<file path="src/rtl/bpu_pkg.sv">
// Shared constants and counter helper for the branch prediction unit.
package bpu_pkg;

    localparam logic [2:0] BR_NONE = 3'b000;
    localparam logic [2:0] BR_BEQ  = 3'b001;
    localparam logic [2:0] BR_BNE  = 3'b010;
    localparam logic [2:0] BR_BGEZ = 3'b011;
    localparam logic [2:0] BR_BLEZ = 3'b100;
    localparam logic [2:0] BR_BGTZ = 3'b101;
    localparam logic [2:0] BR_BLTZ = 3'b110;
    localparam logic [2:0] BR_RSVD = 3'b111;

    localparam logic [1:0] J_NONE = 2'b00;
    localparam logic [1:0] J_J    = 2'b01;
    localparam logic [1:0] J_JR   = 2'b10;
    localparam logic [1:0] J_JALR = 2'b11;

    localparam logic [2:0] FL_NONE   = 3'b000;
    localparam logic [2:0] FL_JUMP   = 3'b110;
    localparam logic [2:0] FL_BRANCH = 3'b111;

    localparam logic [1:0] CTR_INIT  = 2'b01;
    localparam logic [1:0] CTR_ALLOC = 2'b10;

    function automatic logic [1:0] ctr_step(input logic [1:0] ctr, input logic taken);
        if (taken) return (ctr == 2'b11) ? ctr : ctr + 2'd1;
        else       return (ctr == 2'b00) ? ctr : ctr - 2'd1;
    endfunction

endpackage

</file>
<file path="src/rtl/bpu_btb.sv">
// Direct-mapped BTB with 2-bit counters: one combinational lookup port, one
// resolution write port. Writes land on the clock edge; no read bypass.
module bpu_btb
    import bpu_pkg::*;
#(
    parameter int PC_W      = 32,
    parameter int BTB_DEPTH = 64
) (
    input  logic            clk,
    input  logic            rst_n,
    input  logic [PC_W-1:0] rd_pc,
    output logic            rd_hit,
    output logic [1:0]      rd_ctr,
    output logic [PC_W-1:0] rd_target,
    input  logic            wr_en,
    input  logic [PC_W-1:0] wr_pc,
    input  logic            wr_taken,
    input  logic [PC_W-1:0] wr_target
);
    localparam int IDX_W = $clog2(BTB_DEPTH);
    localparam int TAG_W = PC_W - IDX_W - 2;

    logic [BTB_DEPTH-1:0]            valid_q;
    logic [BTB_DEPTH-1:0][TAG_W-1:0] tag_q;
    logic [BTB_DEPTH-1:0][PC_W-1:0]  tgt_q;
    logic [BTB_DEPTH-1:0][1:0]       ctr_q;

    logic [IDX_W-1:0] rd_idx, wr_idx;
    logic [TAG_W-1:0] rd_tag, wr_tag;
    logic             wr_hit;
    logic             unused_lsb;

    assign rd_idx     = rd_pc[IDX_W+1:2];
    assign rd_tag     = rd_pc[PC_W-1:IDX_W+2];
    assign wr_idx     = wr_pc[IDX_W+1:2];
    assign wr_tag     = wr_pc[PC_W-1:IDX_W+2];
    assign unused_lsb = ^{rd_pc[1:0], wr_pc[1:0]};

    assign rd_hit    = valid_q[rd_idx] && (tag_q[rd_idx] == rd_tag);
    assign rd_ctr    = ctr_q[rd_idx];
    assign rd_target = tgt_q[rd_idx];
    assign wr_hit    = valid_q[wr_idx] && (tag_q[wr_idx] == wr_tag);

    always_ff @(posedge clk or negedge rst_n) begin
        if (!rst_n) begin
            valid_q <= '0;
            tag_q   <= '0;
            tgt_q   <= '0;
            for (int i = 0; i < BTB_DEPTH; i++) ctr_q[i] <= CTR_INIT;
        end else if (wr_en) begin
            if (wr_hit) begin
                ctr_q[wr_idx] <= ctr_step(ctr_q[wr_idx], wr_taken);
                if (wr_taken) tgt_q[wr_idx] <= wr_target;
            end else if (wr_taken) begin
                // Miss on a taken branch allocates, evicting any aliasing entry.
                valid_q[wr_idx] <= 1'b1;
                tag_q[wr_idx]   <= wr_tag;
                tgt_q[wr_idx]   <= wr_target;
                ctr_q[wr_idx]   <= CTR_ALLOC;
            end
        end
    end

endmodule

</file>
<file path="src/rtl/branch_predict_unit.sv">
// Branch/jump resolution and flush control. Define BPU_PREDICT_EN to build the
// BTB predictor; otherwise the unit behaves as static not-taken.
module branch_predict_unit
    import bpu_pkg::*;
#(
    parameter int PC_W      = 32,
    parameter int BTB_DEPTH = 64
) (
    input  logic            clk,
    input  logic            rst_n,
    input  logic [PC_W-1:0] IF_pc,
    output logic            IF_pred_taken,
    output logic [PC_W-1:0] IF_pred_target,
    input  logic [2:0]      Mem_Branch,
    input  logic            Mem_Zero,
    input  logic            Mem_Sign,
    input  logic [PC_W-1:0] Mem_pc,
    input  logic [PC_W-1:0] Mem_target,
    input  logic            Mem_pred_taken,
    input  logic            Mem_stall,
    input  logic [1:0]      Ex_jump,
    input  logic [PC_W-1:0] Ex_target,
    output logic            PC_flush,
    output logic            IF_ID_nop,
    output logic            ID_Ex_flush2,
    output logic [PC_W-1:0] redirect_pc
);
    logic       br_present, actual, mispredict;
    logic [2:0] flush;

    always_comb begin
        br_present = 1'b1;
        actual     = 1'b0;
        case (Mem_Branch)
            BR_BEQ:  actual = Mem_Zero;
            BR_BNE:  actual = ~Mem_Zero;
            BR_BGEZ: actual = ~Mem_Sign | Mem_Zero;
            BR_BLEZ: actual = Mem_Sign | Mem_Zero;
            BR_BGTZ: actual = ~Mem_Sign & ~Mem_Zero;
            BR_BLTZ: actual = Mem_Sign & ~Mem_Zero;
            default: br_present = 1'b0;
        endcase
    end

`ifdef BPU_PREDICT_EN
    logic            hit;
    logic [1:0]      ctr;
    logic [PC_W-1:0] target;

    bpu_btb #(.PC_W(PC_W), .BTB_DEPTH(BTB_DEPTH)) u_btb (
        .clk       (clk),
        .rst_n     (rst_n),
        .rd_pc     (IF_pc),
        .rd_hit    (hit),
        .rd_ctr    (ctr),
        .rd_target (target),
        .wr_en     (br_present & ~Mem_stall),
        .wr_pc     (Mem_pc),
        .wr_taken  (actual),
        .wr_target (Mem_target)
    );

    assign IF_pred_taken  = hit & ctr[1];
    assign IF_pred_target = IF_pred_taken ? target : '0;
    assign mispredict     = br_present & (actual != Mem_pred_taken);
`else
    logic unused_static;

    // Static not-taken: only a taken branch disagrees with the implied prediction.
    assign unused_static  = ^{clk, IF_pc, Mem_pc, Mem_pred_taken, Mem_stall};
    assign IF_pred_taken  = 1'b0;
    assign IF_pred_target = '0;
    assign mispredict     = br_present & actual;
`endif

    // An older Mem-stage branch masks any Ex-stage jump, even when predicted right.
    always_comb begin
        flush       = FL_NONE;
        redirect_pc = '0;
        if (!rst_n) begin
            flush = FL_NONE;
        end else if (br_present) begin
            if (mispredict) begin
                flush       = FL_BRANCH;
                redirect_pc = actual ? Mem_target : Mem_pc + PC_W'(4);
            end
        end else if (Ex_jump != J_NONE) begin
            flush       = FL_JUMP;
            redirect_pc = Ex_target;
        end
    end

    assign {PC_flush, IF_ID_nop, ID_Ex_flush2} = flush;

endmodule

</file>
<file path="config.mk">
export PLATFORM = asap7
export DESIGN_NAME = branch_predict_unit
export DESIGN_NICKNAME = d
export VERILOG_FILES = /design/src/rtl/bpu_pkg.sv /design/src/rtl/bpu_btb.sv /design/src/rtl/branch_predict_unit.sv
export SDC_FILE = /design/constraint.sdc
export NUM_CORES = 1
export LEC_CHECK = 0
export BUFFER_PORTS_ARGS = -buffer_cell BUFx2_ASAP7_75t_R
export CORE_ASPECT_RATIO = 2
export CORE_MARGIN = 1
export CORE_UTILIZATION = 22
export CORNER = TC
export DETAILED_ROUTE_END_ITERATION = 10
export MAX_ROUTING_LAYER = M5
export PLACE_DENSITY_LB_ADDON = 0.12
export REMOVE_ABC_BUFFERS = 1
export SLEW_MARGIN = 40
export SYNTH_ARGS = -nofsm -noshare
export SYNTH_HDL_FRONTEND = slang
export SYNTH_SLANG_ARGS = --single-unit
</file>
<file path="constraint.sdc">
# times in ps, capacitances in fF
create_clock -name vclk -period 220
set_input_delay 33 -clock vclk [all_inputs]
set_output_delay 33 -clock vclk [all_outputs]
set_load 0.5 [all_outputs]
</file>
==> Yosys cells after proc, flatten, opt, wreduce, memory -nomap -nowiden <==
Index checks and enable logic that the tools add are counted.
{ "op_classes": {"addsub": 1, "n_eq_ne": 6, "muxes": 11, "n_bitwise": 7, "n_reduce_logical": 2} }
{ "op_table": {"columns": ["op", "count"], "rows": [
  ["32-bit two-way mux", 5],
  ["32-bit by 3-bit adder with 32-bit output, second input constant", 1],
  ["3-bit two-way mux", 4],
  ["3-bit equality test, second input constant", 3],
  ["3-bit by 2-bit equality test with 1-bit output, second input constant", 2],
  ["1-bit case mux with 6 select lines", 1],
  ["6-bit OR reduction", 1],
  ["1-bit AND", 3],
  ["3-bit by 1-bit equality test with 1-bit output, second input constant", 1],
  ["1-bit inverter", 2],
  ["1-bit bitwise OR", 2],
  ["2-bit nonzero test", 1],
  ["1-bit two-way mux", 1]
]} }
{ "word_totals": {"register_bits": 0, "in_bits": 139, "output_inout_bits": 68, "wordCells": 27} }

==> Logic depth before layout (Yosys ltp) <==
Gate-level depths: netlist (run 1).
{ "depth": {"word_depth": 7, "ltp_mapped": 6, "mapped_depth_nobuf": 4} }

==> Worst setup path after synthesis (run 1) <==
OpenSTA, ideal clock, no wires.
{ "synth_path": {"kind": "input to output", "start": "input Mem_Sign", "end": "output PC_flush", "t_arrival_ps": 177.7, "required_ps": 187.0, "slack_ps": 9.3, "stages": 6, "n_path_buf": 2, "path_cell_list": "INVx1 -> AO22x2 -> AOI221x1 -> BUFx3 -> AO21x1 -> BUFx2"} }
{ "synth_via": {"elab_chain_cells": 7, "word_cells_on_any_way": 10, "classes_between": "mux: 4; bitwise: 6"} }
{ "synth_lines": {"columns": ["item", "line_no", "source"], "rows": [
  ["from (decl)", "branch_predict_unit.sv:16", "input logic Mem_Sign,"],
  ["1-bit inverter", "branch_predict_unit.sv:37, branch_predict_unit.sv:39", null],
  ["1-bit AND / 1-bit bitwise OR (equally long branches)", "branch_predict_unit.sv:39, branch_predict_unit.sv:37", null],
  ["1-bit case mux with 6 select lines *", "branch_predict_unit.sv:34", "case (Mem_Branch)"],
  ["1-bit AND *", "branch_predict_unit.sv:73", "assign mispredict = br_present & actual;"],
  ["3-bit two-way mux *", "branch_predict_unit.sv:83", "if (mispredict) begin"],
  ["3-bit two-way mux *", "branch_predict_unit.sv:82", "end else if (br_present) begin"],
  ["3-bit two-way mux *", "branch_predict_unit.sv:80", "if (!rst_n) begin"],
  ["to (decl)", "branch_predict_unit.sv:23", "output logic PC_flush,"]
]} }
Mark *: on every way between the ends. The rest lies on a longest branch, timed or not.

==> Worst setup path after layout (run 1) <==
{ "layout_path": {"start": "input Mem_Branch[0]", "end": "output redirect_pc[3]"} }
{ "layout_via": {"elab_chain_cells": 7, "word_cells_on_any_way": 14, "classes_between": "eq/ne: 6; mux: 6; bitwise: 1; reduce/logical: 1"} }
{ "layout_lines": {"columns": ["item", "line_no", "source"], "rows": [
  ["from (decl)", "branch_predict_unit.sv:14", "input logic [2:0] Mem_Branch,"],
  ["3-bit equality test (tied with other cells)", "branch_predict_unit.sv:34", null],
  ["6-bit OR reduction (no line)", null, null],
  ["1-bit two-way mux", "branch_predict_unit.sv:34", null],
  ["1-bit AND", "branch_predict_unit.sv:73", null],
  ["32-bit two-way mux", "branch_predict_unit.sv:83", null],
  ["32-bit two-way mux *", "branch_predict_unit.sv:82", null],
  ["32-bit two-way mux *", "branch_predict_unit.sv:80", null],
  ["to (decl)", "branch_predict_unit.sv:26", "output logic [PC_W-1:0] redirect_pc"]
]} }
Marks and branches as above.

==> metrics, run 1 <==
M3 WL 173 µm; max-cap violations 0; synth top area cells AO32x1 40%, BUFx2 34%, AO32x2 4.6%; share of cells above drive strength 1 around two thirds; Warnings, synthesis 1; final setup TNS -269.7 ps; worst slack at placement -20.41 ps; Final Wtd Congestion 0.5745; dpl cell area about 17 µm²; DR iter-0 viols 31; non-filler cells, final 268; largest net degree at the start of global routing 22; Initial Utilization 22.65%; DIE HEIGHT 10.82 µm; cell count after placement between 200 and 300; Port-buffer cells 107; WS Path Type input pin to output pin; area of the die approximately 69 µm²; Crit path top cell by count BUFx6f; Fmax 4286 MHz; Worst Path Max Fanout 6; Max Used Layer M5; CP endpoint redirect_pc[3]; Pre-antenna DRT Iters 3; Total Nets Final 345; die span in x roughly 6.4 µm; total power 83.19 µW; vias in the first global route 1510; Hold WS 114.6 ps; DR DRC count 0; post-synth top area share 39.52%; Final Util 50.58%; Tcrit/Tclk final 106.0%; Seq/Total Area, Yosys 0%; first-pass GRT wire length 667 µm; DR WL/cell 1.698 µm; final instance area 19.11 µm²; M4 wire len 71 µm; Slew @ Worst Pin 36.86 ps; DR vias between 1000 and 1500; run status complete, but fails checks; syn_area_per_cell 0.09202 µm²; n_diodes 0; required time worst endpoint 187 ps; Routed WL 455 µm; vias per cell a little over 5; Worst setup EP type output pin; residual overflow from global routing 0; Detailed Place HPWL 381.5 µm; Critical Path Start Type input pin; worst hold path type input pin to output pin; RSZ-0062 raised after global routing true; # rows 32; worst IR drop on VDD 0.0009049 V; Worst EP arrival ~200 ps; Slowest-stage cell, CP AO32x2; fin crit period 233.3 ps; Max stage delay on crit path 34 ps; Post-Synthesis Cells 93; Storage cell area 0 µm²; Slew Limit Fails 0; Top-Level Pins 207; post-route ant nets 0; CP startpoint Mem_Branch[0]; Overall Global Routing Usage 9.484%; failing checks setup timing; WL M2 147 µm; leading area contributor after synthesis AO32x1; Layout area overhead 123.4%; Pwr Density 4352 nW/µm²; FF+latch count 0; worst path cell trace BUFx12f -> INVx3 -> AO22x2 -> AOI221x1 -> BUFx6f -> BUFx6f -> AO32x2 -> BUFx3; Final Hold Fails 0; mapped cell area 8.558 µm²; final worst slack -13.31 ps; # setup viols final 29; clkbuf count 0; Core Area 37.79 µm²; P_leak 17.50 nW; Worst slew margin 88.48%; library cells used by synthesis 16
## cell usage in the layout (no fill, tap or decap), types with 2 or more instances in the layout
cell type / count
AO21x1: 2
AO32x1: 29
AO32x2: 3
BUFx12f: 2
BUFx2: 80
BUFx3: 29
BUFx4f: 3
BUFx6f: 8
INVx1: 2
INVx3: 2
OA21x2: 2
OR3x1: 2
TIELOx1: 33
## layer usage
layer	up-vias	track usage, %
M1	530	-
M2	633	15.53
M3	163	12.47
M4	62	3.371
M5	0	4.765
M6	0	-
M7	-	-
## Yosys cell counts
cell type,instances
AND2x2,1
AOI221x1,1
BUFx2,40
INVx1,3
OA21x2,2
AO22x2,1
BUFx3,3
OAI21x1,1
AO32x1,29
TIELOx1,1
OR3x1,2
INVx2,1
AND3x1,1
AO21x1,3
AO32x2,3
NAND2x1,1
## cells by family (layout without fill, tap and decap cells)
| family | after synthesis | count (layout) | share of synthesized area [%] |
|---|---|---|---|
| AO/OA/AOI/OAI | 40 | 40 | 55.03 |
| other | 1 | 33 | 0.5111 |
| AND/OR/NAND/NOR | 5 | 5 | 5.111 |
| buffers and inverters | 47 | 126 | 39.35 |
## final cells by class
| cell class | count | area, µm² |
|---|---|---|
| tap | 64 | 1.866 |
| tie | 33 | 1.443 |
| multi-input combinational | 45 | 5.161 |
| fill | 253 | 18.68 |
| inverter | 4 | 0.2333 |
| timing repair buffer | 122 | 10.41 |
## worst min path at each step
stage,start,endpoint,slack [ps],cells after the start
CTS,Ex_target[15],redirect_pc[15],115,3
global placement,Ex_target[14],redirect_pc[14],115,3
global route,Ex_target[30],redirect_pc[30],116,3
floorplan,Ex_target[0],redirect_pc[0],82,1
detailed placement,Ex_target[15],redirect_pc[15],115,3
finish,Ex_target[21],redirect_pc[21],115,3
## power breakdown
group / leakage (nW) / internal (mW) / total, mW / switching, mW
clock: 0 / 0 / 0 / 0
sequential: 0 / 0 / 0 / 0
combinational: 17.5 / 0.0544 / 0.0832 / 0.0288
total: 17.5 / 0.0544 / 0.0832 / 0.0288
## worst max-delay path: cells and delay by family
family / cells / cell delay (ps)
buffers and inverters: 5 / 86
AOI/OAI and AO/OA: 3 / 79
## repair_timing
| item | 4_1_cts | 5_1_grt |
|---|---|---|
| setup buffers | 2 | 0 |
| hold buffers | 0 | 0 |
| pin swaps | 17 | 8 |
| cloned | 4 | 1 |
| gates resized for setup | 42 | 11 |
| endpoints found under the setup margin | 35 | 35 |
(Power assumes the default switching activity.)
==> inputs of run 2 (changes only) <==
--- a/config.mk
+++ b/config.mk
@@ -5,7 +5,7 @@
 export SDC_FILE = /design/constraint.sdc
 export NUM_CORES = 1
 export LEC_CHECK = 0
-export BUFFER_PORTS_ARGS = -buffer_cell BUFx2_ASAP7_75t_R
+export BUFFER_PORTS_ARGS = -buffer_cell BUFx4_ASAP7_75t_R
 export CORE_ASPECT_RATIO = 2
 export CORE_MARGIN = 1
 export CORE_UTILIZATION = 22
==> constraint.sdc (replaced) <==
# times in ps, capacitances in fF
create_clock -name vclk -period 250
set_input_delay 37.5 -clock vclk [all_inputs]
set_output_delay 37.5 -clock vclk [all_outputs]
set_load 0.5 [all_outputs]
==> run 2 against run 1 <==
Against the previous run: the flow now finishes without violations; critical path depth did not move; hold slack improved by 17 ps; final area rose by 15%; global-route usage rose by 0.26 points; worst setup slack improved by 17 ps; sequential share of layout area did not move; die area did not move; critical endpoint is now redirect_pc[4]; largest cell class unchanged; largest power group unchanged.
==> metrics, run 2 (same netlist as run 1, synthesis figures left out) <==
# setup viols final 0; worst hold path type input pin to output pin; Pre-antenna DRT Iters 3; residual overflow from global routing 0; RSZ-0062 raised after global routing true; Routed WL roughly 470 µm; Flop pwr share 0%; Port-buffer cells approximately 110; worst slack at placement -7.119 ps; first-pass GRT wire length 684 µm; Total Nets Final 344; Hold WS 132.1 ps; Pwr Density ~4100 nW/µm²; DR WL/cell between 1.5 and 2 µm; CP startpoint Mem_Branch[0]; FF+latch count 0; M4 wire len 65 µm; Initial Utilization between 20% and 30%; DR vias 1388; Storage cell area 0 µm²; non-filler cells, final ~270; dpl cell area 20.41 µm²; leading cell type in the layout, fill and taps excluded BUFx4; hold path cells 3; die span in x roughly 6.4 µm; # rows 32; WL M2 153 µm; Net Switching 26.05 µW; clkbuf count 0; max-cap violations 0; CP endpoint redirect_pc[4]; vias in the first global route approximately 1500; M3 WL 179 µm; Layout area overhead 156.9%; Tcrit/Tclk final 98.66%; cell count after placement 260; combinational power share 100.0%; run status completed; Slew Limit Fails 0; Switching Share 28.96%; DR DRC count 0; WS Path Type input pin to output pin; Top-Level Pins 207; Slew @ Worst Pin 30.57 ps; share of cells above drive strength 1 64.53%; Core Area 37.79 µm²; n_diodes 0; Final Util 58.18%; Fmax ~4100 MHz; worst IR drop on VDD 0.0009289 V; final setup TNS 0 ps; Final Hold Fails 0; DIE HEIGHT 10.82 µm; Overall Global Routing Usage 9.742%; clock power share 0%; final instance area ~22 µm²; P_leak 22.80 nW; largest net degree at the start of global routing 22; Worst setup EP type output pin; area of the die 69.36 µm²; Final Wtd Congestion 0.5745; total power between 80 and 90 µW; Worst Path Max Fanout 6; vias per cell 5.199; Hold Buf Count CTS 0; DR iter-0 viols 54; required time worst endpoint roughly 210 ps; Detailed Place HPWL 392.9 µm; Worst slew margin around nine tenths; fin crit period 246.6 ps; Critical Path Start Type input pin; final worst slack about 3.4 ps; Worst EP arrival 209 ps; post-route ant nets 0; most frequent cells in the layout 91 x BUFx4, 33 x TIELOx1, 29 x AO32x1; Filler cells 211; Power Internal 63.90 µW
[run 2: cell types whose count changed in the layout (fill, tap and decap cells not counted), sizes merged]
cell,delta
BUF,-1
[run 2: layer usage]
| metal | track usage [%] | up-vias | part of all wire (%) |
|---|---|---|---|
| M1 | - | 528 | - |
| M3 | 12.60 | 159 | 38 |
| M6 | - | 0 | 0 |
| M7 | - | - | 0 |
| M2 | 15.69 | 639 | 33 |
| M5 | 5.070 | 0 | 15 |
| M4 | 3.853 | 62 | 14 |
[run 2: final cells by class]
type | count | area [µm²] | area share (%)
multi-input combinational | 45 | 5.205 | 23.67
tie | 33 | 1.443 | 6.565
tap | 64 | 1.866 | 8.488
inverter | 4 | 0.2479 | 1.127
timing repair buffer | 121 | 13.22 | 60.15
[run 2: what timing repair did]
item | CTS | global route
setup buffers | 2 | 1
resized for setup | 25 | 15
gates cloned | 4 | 0
endpoints found under the setup margin | 31 | 32
pin swaps | 21 | 8
[run 2: worst min path at each step]
stage                                  to           from  slack [ps]
after floorplan            redirect_pc[0]   Ex_target[0]          91
after global placement    redirect_pc[14]  Ex_target[14]         136
after detailed placement   redirect_pc[9]   Ex_target[9]         136
after CTS                 redirect_pc[30]  Ex_target[30]         133
after global routing      redirect_pc[31]  Ex_target[31]         134
final                     redirect_pc[14]  Ex_target[14]         132
[run 2: power by group through the flow]
stage                     sequential, mW  combinational, mW  clock [mW]
after floorplan                        0             0.0208           0
after global placement                 0             0.0794           0
after detailed placement               0             0.0802           0
after CTS                              0             0.0873           0
after global routing                   0             0.0942           0
final                                  0             0.0900           0
[run 2: critical path, stage by stage]
cell and delay [ps]:
BUFx12f 14, INVx3 6, AO22x2 21, AOI221x1 21, BUFx3 31, BUFx6f 21, AO32x2 38, BUFx6f 17
